--- config.mk ---
export PLATFORM = ihp-sg13g2
export DESIGN_NAME = pipeline_ctrl
export DESIGN_NICKNAME = d
export VERILOG_FILES = /design/src/rtl/project_types.sv /design/src/rtl/mc_stall_counter.sv /design/src/rtl/pipeline_ctrl.sv
export SDC_FILE = /design/constraint.sdc
export NUM_CORES = 1
export LEC_CHECK = 0
export BUFFER_PORTS_ARGS = -buffer_cell sg13g2_buf_4
export CAP_MARGIN = 20
export CORE_ASPECT_RATIO = 0.6
export CORE_MARGIN = 22
export CORE_UTILIZATION = 45
export CTS_BUF_LIST = sg13g2_buf_8
export CTS_CLUSTER_SIZE = 8
export DETAILED_ROUTE_END_ITERATION = 8
export PLACE_DENSITY = 0.79
export SLEW_MARGIN = 25
export SYNTH_ARGS = -nofsm -noshare
export SYNTH_HDL_FRONTEND = slang
export SYNTH_SLANG_ARGS = --single-unit
--- constraint.sdc ---
create_clock -name clk -period 1.05 [get_ports clk]
set_clock_uncertainty 0.15 [all_clocks]
set_input_delay 0.21 -clock clk [delete_from_list [all_inputs] [get_ports clk]]
set_output_delay 0.21 -clock clk [all_outputs]
set_load 0.05 [all_outputs]
--- src/rtl/project_types.sv ---
// ---------------------------------------------------------------------------
// project_types: shared stall encodings, controller states and reset level.
// Rev 1.0
// ---------------------------------------------------------------------------
`default_nettype none

package project_types;

  typedef logic reset_status_t;
  localparam reset_status_t RST_ENABLE = 1'b0;

  // Bit k stalls pipeline position k: [0]PC [1]IF/ID [2]ID/EX [3]EX/MEM [4]MEM/WB [5]WB
  typedef logic [5:0] stall_t;
  localparam stall_t STALL_NONE = 6'b000000;
  localparam stall_t STALL_ID   = 6'b000111;
  localparam stall_t STALL_EX   = 6'b001111;
  localparam stall_t STALL_MEM  = 6'b011111;
  localparam stall_t STALL_ALL  = 6'b111111;

  typedef enum logic [0:0] {
    CTRL_NORMAL = 1'b0,
    CTRL_FLUSH  = 1'b1
  } ctrl_state_t;

  function automatic stall_t stall_merge(input logic exc, input logic mem,
                                         input logic ex, input logic id);
    if (exc)      return STALL_ALL;
    else if (mem) return STALL_MEM;
    else if (ex)  return STALL_EX;
    else if (id)  return STALL_ID;
    else          return STALL_NONE;
  endfunction

endpackage

`default_nettype wire

--- src/rtl/mc_stall_counter.sv ---
// ---------------------------------------------------------------------------
// mc_stall_counter: EX multi-cycle op sequencer (load / decrement / freeze / abort).
// Rev 1.0
// ---------------------------------------------------------------------------
`default_nettype none

module mc_stall_counter #(
  parameter int MC_LEN_W = 4
) (
  input  logic                clk,
  input  logic                rst,
  input  logic                start,
  input  logic [MC_LEN_W-1:0] len,
  input  logic                freeze,
  input  logic                abort,
  output logic                busy,
  output logic                done,
  output logic                stall_ex
);
  import project_types::*;

  localparam logic [MC_LEN_W-1:0] CNT_ONE = MC_LEN_W'(1);

  logic [MC_LEN_W-1:0] cnt_q, cnt_d;
  logic                busy_q, busy_d;
  logic                start_ok;

  always_comb begin
    cnt_d    = cnt_q;
    busy_d   = busy_q;
    done     = 1'b0;
    stall_ex = busy_q;
    start_ok = start && !busy_q && !abort && (len != '0);
    if (abort) begin
      cnt_d  = '0;
      busy_d = 1'b0;
    end else if (busy_q) begin
      if (!freeze) begin
        if (cnt_q == CNT_ONE) begin
          done   = 1'b1;
          busy_d = 1'b0;
          cnt_d  = '0;
        end else begin
          cnt_d = cnt_q - CNT_ONE;
        end
      end
    end else if (start_ok) begin
      // The start cycle itself is the first of the len EX cycles.
      if (len == CNT_ONE) begin
        done = 1'b1;
      end else begin
        cnt_d    = len - CNT_ONE;
        busy_d   = 1'b1;
        stall_ex = 1'b1;
      end
    end
  end

  always_ff @(posedge clk) begin
    if (rst == RST_ENABLE) begin
      cnt_q  <= '0;
      busy_q <= 1'b0;
    end else begin
      cnt_q  <= cnt_d;
      busy_q <= busy_d;
    end
  end

  assign busy = busy_q;

endmodule

`default_nettype wire

--- src/rtl/pipeline_ctrl.sv ---
// ---------------------------------------------------------------------------
// pipeline_ctrl: stall/flush controller for the 5-stage pipeline.
// Optional STALL_WATCHDOG_EN adds a sticky consecutive-stall watchdog. Rev 1.0
// ---------------------------------------------------------------------------
`default_nettype none

module pipeline_ctrl #(
  parameter int MC_LEN_W   = 4,
  parameter int PC_W       = 32,
  parameter int WDOG_LIMIT = 1024
) (
  input  logic                clk,
  input  logic                rst,
  input  logic                stallreq_id,
  input  logic                stallreq_mem,
  input  logic                ex_mc_start,
  input  logic [MC_LEN_W-1:0] ex_mc_len,
  input  logic                exc_req,
  input  logic [PC_W-1:0]     exc_vector,
  output logic [5:0]          stall,
  output logic                flush,
  output logic [PC_W-1:0]     new_pc,
  output logic                ex_mc_busy,
  output logic                ex_mc_done,
  output logic                wdog_err
);
  import project_types::*;

  ctrl_state_t     state_q, state_d;
  logic            flush_q, flush_d;
  logic [PC_W-1:0] new_pc_q, new_pc_d;
  logic            exc_take;
  logic            mc_stall_ex;

  // Exceptions arriving during the flush cycle belong to squashed instructions.
  assign exc_take = exc_req && (state_q == CTRL_NORMAL);

  mc_stall_counter #(
    .MC_LEN_W (MC_LEN_W)
  ) u_mc (
    .clk      (clk),
    .rst      (rst),
    .start    (ex_mc_start),
    .len      (ex_mc_len),
    .freeze   (stallreq_mem),
    .abort    (exc_take),
    .busy     (ex_mc_busy),
    .done     (ex_mc_done),
    .stall_ex (mc_stall_ex)
  );

  always_comb begin
    state_d  = state_q;
    flush_d  = 1'b0;
    new_pc_d = new_pc_q;
    case (state_q)
      CTRL_NORMAL: begin
        if (exc_take) begin
          state_d  = CTRL_FLUSH;
          flush_d  = 1'b1;
          new_pc_d = exc_vector;
        end
      end
      CTRL_FLUSH: state_d = CTRL_NORMAL;
      default:    state_d = CTRL_NORMAL;
    endcase
  end

  always_comb begin
    stall = STALL_NONE;
    if (state_q == CTRL_NORMAL) begin
      stall = stall_merge(exc_take, stallreq_mem, mc_stall_ex, stallreq_id);
    end
  end

  always_ff @(posedge clk) begin
    if (rst == RST_ENABLE) begin
      state_q  <= CTRL_NORMAL;
      flush_q  <= 1'b0;
      new_pc_q <= '0;
    end else begin
      state_q  <= state_d;
      flush_q  <= flush_d;
      new_pc_q <= new_pc_d;
    end
  end

  assign flush  = flush_q;
  assign new_pc = new_pc_q;

`ifdef STALL_WATCHDOG_EN
  localparam int WD_W = $clog2(WDOG_LIMIT + 1);
  localparam logic [WD_W-1:0] WD_MAX = WD_W'(WDOG_LIMIT);

  logic [WD_W-1:0] wd_q, wd_d;
  logic            wdog_err_q, wdog_err_d;

  always_comb begin
    wd_d       = wd_q;
    wdog_err_d = wdog_err_q;
    if ((stall == STALL_NONE) || flush_q) begin
      wd_d = '0;
    end else if (wd_q != WD_MAX) begin
      wd_d = wd_q + WD_W'(1);
    end
    if (wd_d == WD_MAX) begin
      wdog_err_d = 1'b1;
    end
  end

  always_ff @(posedge clk) begin
    if (rst == RST_ENABLE) begin
      wd_q       <= '0;
      wdog_err_q <= 1'b0;
    end else begin
      wd_q       <= wd_d;
      wdog_err_q <= wdog_err_d;
    end
  end

  assign wdog_err = wdog_err_q;
`else
  logic unused_wdog_limit;
  assign unused_wdog_limit = ^WDOG_LIMIT;
  assign wdog_err          = 1'b0;
`endif

endmodule

`default_nettype wire

==> run metrics, run 1 <==
Critical Path Start Type=register; fin area=between 5000 and 6000 um^2; Net Sw Frac=between 15 and 20%; setup violators final=25; Final Util=between 80% and 90%; post-synthesis sequential area ratio=a little over half; Crit. End Element=output port; reg2reg start=state_q$_SDFF_PP0_; Hold Startpoint=rst; Critical Path Slowest Stage Cell=dfrbpq_2; Tapcells=0; residual DRC count=0; total CTS buffers=9; TritonCTS clock tree=built; Clk pwr share=26.4%; Worst Reg-to-Reg Cells=5; Area after DPL=between 5000 and 6000 um^2; post-synthesis compound-gate area fraction=5.66%; post-synthesis mux area share=17.8%; DRT iter0 DRCs=68; slowest stage delay, CP=~0.20 ns; Max Root-Sink Buffers=2; worst hold path class=input pin to register; final hold viol count=0; routability cong.=around 0.56; WHS Endpoint=new_pc[9]$_SDFFE_PN0P_; reg-to-reg setup timing slack=-0.06 ns; Setup CP Type=register to output port; power density of the placed cells=666 nW/um^2; Period Utilization, post-route=122%; peak supply drop=11400 uV; die area=~18000 um^2; max-fanout violation count=0; CTS Root Cell=buf_8; FP Rows=17; core box area=just over 7000 um^2; final worst slack=-0.233 ns; Mapped Avg Cell Area=19.7 um^2; clock latency on the worst-skew pair=around 0.17 ns; Leakage=around 150 nW; Synth Cell Area=about 3500 um^2; YS warnings=1; Sink Count=38; Starting Density=a little under half; P&R area growth vs syn=69.4%; gr ovfl total=0; XOR/XNOR Fraction of Synth Area=0%; GRT Util Overall=under 10%; via count=approximately 1700; Synth Register Bits=38; Worst-path clk slew=around 0.03 ns; WHS Path Cells=2; Final ANT Viol Nets=0; routed wire length=roughly 8.5 mm; Max Slew Vio Count=0; Seq pwr share=53.6%; Max-cap violations=0; Nets=approximately 390; # H-tree levels=3; Die Height=~110 um; Req. time, crit path=~0.69 ns; RSZ-0062 raised after global routing=true; cts hold-fix bufs=0; most frequent CP cell=buf_8; largest net degree at the start of global routing=9; Comb pwr share=20.0%; Max Clk Rate=roughly 800 MHz; Crit Reg-Reg Endpoint=u_mc.cnt_q[1]$_SDFFE_PP0P_; largest family of logic cells by synthesized area=multiplexers; fraction of layout instances using a drive strength above 1=36.7%; NetSw=just under 0.8 mW; Slew HR=92.6%; WL/cell=between 20 and 25 um; cell count after synthesis=around 180; Data arrival, critical path=0.92 ns; ANT cells=0; Cell Int Power=about 3.1 mW; DRT Pass-1 Iters=4; IO buf count=82; IO Pins=84; Final Critical Period=around 1.3 ns; Netlist cell types=27; post-synthesis simple-gate area fraction=about 18%; violated checks=negative setup slack; antenna violations before repair=0; status=finished with violations; Die Wd=157 um; sequence of cells on the critical path=buf_8, nor3_2, a21oi_2, nand2b_1, buf_8, buf_8; vias in the first global route=roughly 1900; post-DP HPWL=6.64 mm; Via density=a little under 5; Max FO, Critical Path=4; worst slew pin tran=0.185 ns; first-pass GRT wire length=about 13 mm
-- layout make-up --
cell class / instances / area, um^2
inverters: 5 / 45.4
clock inverters: 7 / 38.1
multi-input cells: 118 / 1480
repair buffers: 133 / 1940
fillers: 265 / 1380
flip-flops and latches: 38 / 1870
tie cells: 39 / 283
clock buffers: 9 / 212
-- power groups by stage --
stage	registers, mW	clock network [mW]	logic [mW]
after floorplan	2.23	0	0.300
after global placement	2.11	0	0.672
after detailed placement	2.11	0	0.678
after CTS	2.10	1.06	0.756
after global routing	2.10	1.11	0.826
final	2.10	1.03	0.780
-- cell families (layout without fill, tap and decap cells) --
family                 count (synthesis)  after routing
AOI/OAI and AO/OA                     18             18
buffers and inverters                 18            154
DFF                                   38             38
muxes                                 34             34
other                                  2             39
and+or+nand+nor                       66             66
-- cells in the mapped netlist --
cell type,n,area [um^2]
dfrbpq_1,38,1860
and2_1,34,308
mux2_1,34,617
buf_1,8,58.1
o21ai_1,6,54.4
inv_1,5,27.2
nand2_1,5,36.3
nand2b_1,5,45.4
a21o_1,4,50.8
a21oi_1,4,36.3
nor2_1,4,29.0
a221oi_1,3,43.5
and3_1,3,38.1
buf_4,3,43.5
nand3_1,3,27.2
or2_1,3,27.2
nor3_1,2,18.1
nor4_1,2,21.8
or3_1,2,25.4
a22oi_1,1,10.8
buf_2,1,9.07
buf_8,1,23.6
nor2b_1,1,9.07
nor2b_2,1,12.7
or4_1,1,14.5
tiehi,1,7.26
tielo,1,7.26
-- cell usage in the layout (no fill, tap or decap), types with 4 or more instances in the layout --
master / n
a21o_1: 4
mux2_1: 34
buf_1: 29
dfrbpq_1: 35
and2_1: 34
nor2_1: 4
inv_1: 10
buf_16: 5
buf_8: 22
o21ai_1: 6
buf_4: 77
buf_2: 9
nand2b_1: 4
tiehi: 38
-- worst max-delay path by stage --
stage,endpoint,slack [ns],startpoint
6_report,stall[1],-0.23,u_mc.busy$_SDFF_PP0_
5_1_grt,stall[1],-0.28,u_mc.busy$_SDFF_PP0_
4_1_cts,stall[1],-0.22,u_mc.busy$_SDFF_PP0_
3_5_place_dp,stall[1],-0.16,ex_mc_len[1]
3_3_place_gp,u_mc.cnt_q[3]$_SDFFE_PP0P_,-0.15,ex_mc_len[2]
2_1_floorplan,stall[1],-0.50,u_mc.busy$_SDFF_PP0_
-- worst max-delay path, delay by kind of cell, from the launching register on --
| family | cells | cell delay, ns |
|---|---|---|
| buffers and inverters | 3 | 0.27 |
| flip-flops | 1 | 0.20 |
| AND/OR/NAND/NOR | 2 | 0.20 |
| AO/OA/AOI/OAI | 1 | 0.08 |
-- metal layers --
| metal | vias up | global-route usage (%) | routed length, um |
|---|---|---|---|
| Metal5 | - | 0 | 0 |
| Metal4 | 0 | 0 | 197 |
| Metal3 | 42 | 11.8 | 4190 |
| Metal2 | 745 | 15.4 | 4080 |
| Metal1 | 932 | - | - |
-- sequential cells by signal, summed over array words and instances (netlist names) --
signal      cells
u_mc.cnt_q      4
state_q         1
new_pc         32
u_mc.busy       1
-- what timing repair did --
| action | in CTS | in global routing |
|---|---|---|
| gates resized for setup | 25 | 10 |
| setup buffers | 10 | 3 |
| pin swaps | 7 | 4 |
| setup endpoints to repair | 32 | 44 |
-- through the flow --
stage	cells	TNS (ns)	hold slack, ns	setup WS [ns]	total power [mW]
floorplan	213	-1.74	0.172	-0.497	2.53
global placement	324	-3.71	0.224	-0.153	2.78
detailed placement	324	-3.82	0.231	-0.158	2.79
CTS	349	-1.31	0.0642	-0.223	3.91
global route	349	-2.62	0.0681	-0.284	4.04
finish	349	-1.42	0.0701	-0.233	3.91
Power figures use the tool's default switching activity.
==> inputs of run 2 (changes only) <==
ABC_AREA = 1   (was default)
CORE_MARGIN = 20   (was 22)
PLACE_DENSITY = 0.8   (was 0.79)
==> run 2 against run 1 <==
Effect of this change: the run still ends with negative setup slack unresolved; sequential power about the same; sequential share of layout area up 1.8 points; first-iteration DRC count down 51%; critical path type is now input pin to output port; global-route usage up 0.41 points; critical endpoint unchanged.
==> run metrics, run 2 <==
routability cong.=0.548 (-1.7%); Worst-path clk slew=0.03 ns (about the same); Final Critical Period=1.29 ns (+0.00649 ns); cell taking the most area after synthesis=dfrbpq_1; FP Rows=16 (-1); Max Root-Sink Buffers=2 (unchanged); YS warnings=1 (unchanged); final worst slack=-0.240 ns (-0.00649 ns); routed wire length=8.15 mm (-3.8%); vias in the first global route=1968 (+4.1%); Leakage=128 nW (-15%); Max FO, Critical Path=3 (-1); Metal2 usage=15.3% (-0.13 points); post-synth top area share=56.0% (+2.2 points); Mapped Avg Cell Area=15.6 um^2 (-21%); Metal3 usage=13.2% (+1.4 points); top_reg_cell synth=dfrbpq_1; total CTS buffers=9 (unchanged); antenna violations before repair=0 (unchanged); Critical Path Start Type=input pin; Synth area leaders=dfrbpq_1 56%, nand2_1 10%, o21ai_1 9.3%; final std cells w/o fill=380 (+8.9%); IO buf count=82 (unchanged); GRT Max-Usage Layer=Metal2; Req. time, crit path=0.69 ns (about the same); via count=1734 (+0.87%); ANT cells=0 (unchanged); Netlist cell types=24 (-11%); commonest non-fill, non-tap cell in the layout=buf_4; sequence of cells on the critical path=buf_4, nor2_1, nand2_2, nand2_2, nand4_1, nor2_1, nor2_2, buf_8; core box area=6680 um^2 (-7.9%); Setup CP Type=input pin to output port; Post-synth top cells=46 x nand2_1, 38 x dfrbpq_1, 38 x inv_1, 34 x o21ai_1; cell count after synthesis=213 (+21%); Die Height=107 um (-4.8%); Crit. End Element=output port; Max Clk Rate=775 MHz (-0.50%); slowest stage delay, CP=0.12 ns (-0.08 ns); power density of the placed cells=683 nW/um^2 (+2.5%); Nets=418 (+8.3%); TritonCTS clock tree=built; Layout fillers=240 (-9.4%); Final ANT Viol Nets=0 (unchanged); Max Slew Vio Count=0 (unchanged); Slew HR=94.9% (+2.2 points); post-DP HPWL=6.39 mm (-3.7%); placed insts=359 (+11%); commonest non-fill, non-tap cells in the layout=79 x buf_4, 44 x inv_1, 41 x nand2_1, 38 x tiehi; Final Util=83.3% (+2.4 points); status=finished with violations; IO Pins=84 (unchanged); Starting Density=49.8% (+2.0 points); DRT Pass-1 Iters=4 (unchanged); # H-tree levels=3 (unchanged); worst hold path class=input pin to register; Tapcells=0 (unchanged); worst slew pin tran=0.129 ns (-0.0558 ns); WL/cell=21.4 um (-12%); Via density=4.56 (-7.4%); Metal4 Use GR=0.177% (+0.18 points); cts hold-fix bufs=0 (unchanged); setup violators final=36 (+44%); post-synthesis sequential area ratio=56.0% (+2.2 points); P&R area growth vs syn=67.3%; violated checks=negative setup slack; Critical Path Slowest Stage Cell=nand4_1; first-pass GRT wire length=12.4 mm (-1.7%); CTS Root Cell=buf_8; Max-cap violations=0 (unchanged); Data arrival, critical path=0.93 ns (about the same); gr ovfl total=0 (unchanged); clock latency on the worst-skew pair=0.17 ns (about the same); DRT iter0 DRCs=33 (-51%); Tot Pwr=3.80 mW (-2.8%); largest net degree at the start of global routing=9 (unchanged); Period Utilization, post-route=123% (+0.62 points); GRT Util Overall=7.11% (+0.41 points); Synth Cell Area=3330 um^2 (-4.0%); final hold viol count=0 (unchanged); Sink Count=38 (unchanged); Synth Register Bits=38 (unchanged); RSZ-0062 raised after global routing=true; peak supply drop=7940 uV (-30%); residual DRC count=0 (unchanged); die area=16100 um^2 (-8.6%); max reg flops=32 (unchanged); max-fanout violation count=0 (unchanged); most frequent cell after synthesis=nand2_1; Die Wd=151 um (-4.0%); fraction of layout instances using a drive strength above 1=35.8% (-0.89 points)
[run 2: changes by cell type after synthesis, sizes merged, moves of 3 or more]
cell	change
a21o	-4
a21oi	+4
a221oi	-3
and2	-34
and3	-3
inv	+36
mux2	-34
nand2	+47
nand2b	-3
nand3	+5
nor2	+6
o21ai	+28
or2	-3
[run 2: critical path: cells and delay by family]
family                 cells  cell delay, ns
buffers and inverters      2            0.16
AND/OR/NAND/NOR            6            0.55
[run 2: cell families after synthesis]
logic type / count (synthesis) / synth area share, %
other: 2 / 0.436
AOI/OAI and AO/OA: 42 / 11.5
buffers and inverters: 52 / 12.4
and+or+nand+nor: 78 / 19.3
DFF: 38 / 56.0
xor gates and xnor gates: 1 / 0.436
[run 2: final timing paths]
kind / to / startpoint / slack, ns / depth (start not counted)
setup reg to reg: new_pc[21]$_SDFFE_PN0P_ / state_q$_SDFF_PP0_ / -0.06 / 7
setup / recovery: stall[1] / ex_mc_len[2] / -0.24 / 8
hold / removal: new_pc[2]$_SDFFE_PN0P_ / exc_vector[2] / 0.05 / 3
hold reg to reg: new_pc[14]$_SDFFE_PN0P_ / new_pc[14]$_SDFFE_PN0P_ / 0.15 / 2
[run 2: stage by stage]
step                hold slack [ns]  worst slack (ns)  setup TNS, ns  instance area (um^2)
finish                       0.0490            -0.240          -1.60                  5560
global route                 0.0431            -0.318          -3.79                  5560
floorplan                     0.159            -0.385          -1.49                  3630
global placement              0.140            -0.217          -4.82                  5080
CTS                          0.0428            -0.241          -1.18                  5390
detailed placement            0.142            -0.257          -5.30                  5080
[run 2: final cells by class]
type | count | area [um^2] | area share [%]
multi-input cells | 121 | 1080 | 19.4
clock buffers | 9 | 212 | 3.82
tie cells | 39 | 283 | 5.09
clock inverters | 6 | 32.7 | 0.587
repair buffers | 126 | 1850 | 33.2
flip-flops and latches | 38 | 1870 | 33.6
inverters | 41 | 243 | 4.37
[run 2: power breakdown]
part	switching [mW]	internal, mW
clock network	0.394	0.646
registers	0.0312	2.07
logic	0.355	0.305
[run 2: per-layer routing]
| layer | part of all wire, % | wire length [um] | up-vias |
|---|---|---|---|
| Metal3 | 51 | 4140 | 30 |
| Metal2 | 47 | 3830 | 719 |
| Metal1 | - | - | 981 |
| Metal4 | 2.1 | 173 | 4 |
| Metal5 | 0.074 | 6 | - |
[run 2: what timing repair did]
item / CTS / global route
endpoints found under the hold margin: 0 / 0
setup endpoints to repair: 24 / 40
setup buffers: 1 / 6
resized for setup: 11 / 17
pin swaps: 4 / 8
==> inputs of run 3 (changes only) <==
ABC_AREA = default   (was 1)
PLACE_DENSITY = 0.79   (was 0.8)
==> run 3 against run 2 <==
Effect of this change: the run still ends with negative setup slack unresolved; count of clock-buffer cells in the layout is the same; maximum frequency grew 4.6%; sequential share of layout area shrank 2.2 points.
==> run metrics, run 3 (same netlist as run 1, synthesis figures left out) <==
Max Slew Vio Count=0 (unchanged); Crit Reg-Reg Endpoint=u_mc.cnt_q[3]$_SDFFE_PP0P_; RSZ-0062 raised after global routing=true; max reg flops=32 (unchanged); post-DP HPWL=6.50 mm (+1.7%); final hold viol count=0 (unchanged); WL/cell=23.9 um (+11%); Critical Path Start Type=register; Die Wd=153 um (+1.5%); via count=1769 (+2.0%); Period Utilization, post-route=117% (-5.4 points); WHS Endpoint=state_q$_SDFF_PP0_; Data arrival, critical path=0.87 ns (-0.06 ns); routability cong.=0.559 (+2.1%); commonest non-fill, non-tap cells in the layout=75 x buf_4, 38 x tiehi, 36 x dfrbpq_1, 34 x mux2_1, 34 x and2_1; IO Pins=84 (unchanged); WHS Path Cells=2 (-1); Hold Startpoint=rst; largest net degree at the start of global routing=9 (unchanged); max-fanout violation count=0 (unchanged); Critical Path Slowest Stage Cell=dfrbpq_2; first-pass GRT wire length=12.7 mm (+2.6%); status=finished with violations; worst slew pin tran=0.148 ns (+0.0196 ns); Max FO, Critical Path=6 (+3); peak supply drop=7770 uV (-2.1%); Nets=390 (-6.7%); die area=16500 um^2 (+2.8%); GRT Util Overall=7.13% (+0.019 points); DRT Pass-1 Iters=4 (unchanged); sequence of cells on the critical path=nor2b_2, nand2_2, a21oi_2, nand2b_2, buf_8; Max-cap violations=0 (unchanged); # H-tree levels=3 (unchanged); Final ANT Viol Nets=0 (unchanged); Max Clk Rate=811 MHz (+4.6%); clock latency on the worst-skew pair=0.17 ns (about the same); antenna violations before repair=0 (unchanged); final std cells w/o fill=352 (-7.4%); Worst Path Buf+Inv=1 (-1); Leakage=147 nW (+15%); commonest non-fill, non-tap cell in the layout=buf_4; Worst-path clk slew=0.03 ns (about the same); setup violators final=32 (-11%); Starting Density=47.8% (-2.0 points); Req. time, crit path=0.69 ns (about the same); DRT iter0 DRCs=86 (+160%); Sink Count=38 (unchanged); gr ovfl total=0 (unchanged); Setup CP Type=register to output port; placed insts=326 (-9.2%); reg2reg start=u_mc.busy$_SDFF_PP0_; final worst slack=-0.183 ns (+0.0565 ns); IO buf count=82 (unchanged); Max Root-Sink Buffers=2 (unchanged); fraction of layout instances using a drive strength above 1=37.2% (+1.4 points); Worst Reg-to-Reg Cells=5 (-2); cts hold-fix bufs=0 (unchanged); residual DRC count=0 (unchanged); vias in the first global route=1903 (-3.3%); FP Rows=17 (+1); Die Height=108 um (+1.3%); total CTS buffers=9 (unchanged); ANT cells=0 (unchanged); Final Critical Period=1.23 ns (-0.0565 ns); routed wire length=8.41 mm (+3.2%); CTS Root Cell=buf_8; slowest stage delay, CP=0.22 ns (+0.10 ns); Slew HR=94.1% (-0.78 points); core box area=7250 um^2 (+8.6%); TritonCTS clock tree=built; worst hold path class=input pin to register; Crit. End Element=output port; Worst path top cell family by delay=simple AND/OR/NAND/NOR gates; Tapcells=0 (unchanged); Via density=5.03 (+10%); reg-to-reg setup timing slack=-0.06 ns (about the same); violated checks=negative setup slack; P&R area growth vs syn=71.4%; power density of the placed cells=662 nW/um^2 (-3.0%); Tot Pwr=3.93 mW (+3.5%)
run 3: changes by cell type in the layout (fill, tap and decap cells not counted), moves of 6 or more:
| cell | before | now |
|---|---|---|
| mux2_1 | 0 | 34 |
| and2_1 | 0 | 34 |
| buf_2 | 5 | 11 |
| o21ai_1 | 34 | 6 |
| nand2_2 | 11 | 2 |
| inv_1 | 44 | 9 |
| nand2_1 | 41 | 3 |
run 3: power breakdown:
part           switching [mW]  internal (mW)  total, mW
Sequential             0.0329           2.06       2.10
Combinational           0.365          0.431      0.795
Clock                   0.394          0.646       1.04
Total                   0.791           3.14       3.93
run 3: repair_timing:
item                                    4_1_cts  5_1_grt
endpoints found under the setup margin       40       42
setup buffers                                10        7
resized for setup                            28       14
pin swaps                                    12        7
run 3: area by class of cell:
type / count / area [um^2]
timing repair buffer: 137 / 2020
fill: 260 / 1310
tie: 39 / 283
multi-input combinational: 118 / 1490
sequential: 38 / 1870
clock inverter: 6 / 32.7
clock buffer: 9 / 212
inverter: 5 / 41.7
run 3: through the flow:
stage	setup TNS, ns	utilization (%)	instance area [um^2]	hold slack [ns]	worst slack, ns
floorplan	-1.74	-	3900	0.172	-0.497
global placement	-4.25	72.6	5260	0.181	-0.168
detailed placement	-4.60	72.6	5260	0.194	-0.166
CTS	-1.77	81.0	5870	0.0670	-0.180
global route	-3.69	81.9	5940	0.0653	-0.247
finish	-1.82	81.9	5940	0.0734	-0.183
run 3: worst max path at each step:
stage | end | cells after the start | from
after global placement | ex_mc_done | 5 | stallreq_mem
after global routing | ex_mc_done | 5 | u_mc.busy$_SDFF_PP0_
after CTS | stall[0] | 6 | u_mc.busy$_SDFF_PP0_
final | stall[0] | 5 | u_mc.busy$_SDFF_PP0_
after detailed placement | u_mc.cnt_q[3]$_SDFFE_PP0P_ | 6 | ex_mc_len[1]
after floorplan | stall[1] | 6 | u_mc.busy$_SDFF_PP0_
run 3: worst register-to-register path, stage delays in order (launching register included):
cell,delay (ns)
dfrbpq_2,0.22
nor2b_2,0.08
buf_2,0.10
nand3_1,0.14
a221oi_1,0.19
a21o_1,0.11
run 3: routing by layer:
| metal | global-route usage, % | wire (um) | vias to the layer above | share of wire (%) |
|---|---|---|---|---|
| Metal2 | 17.2 | 4230 | 796 | 50 |
| Metal5 | 0 | 0 | - | 0 |
| Metal1 | - | - | 942 | - |
| Metal3 | 12.0 | 4010 | 31 | 48 |
| Metal4 | 0 | 162 | 0 | 1.9 |
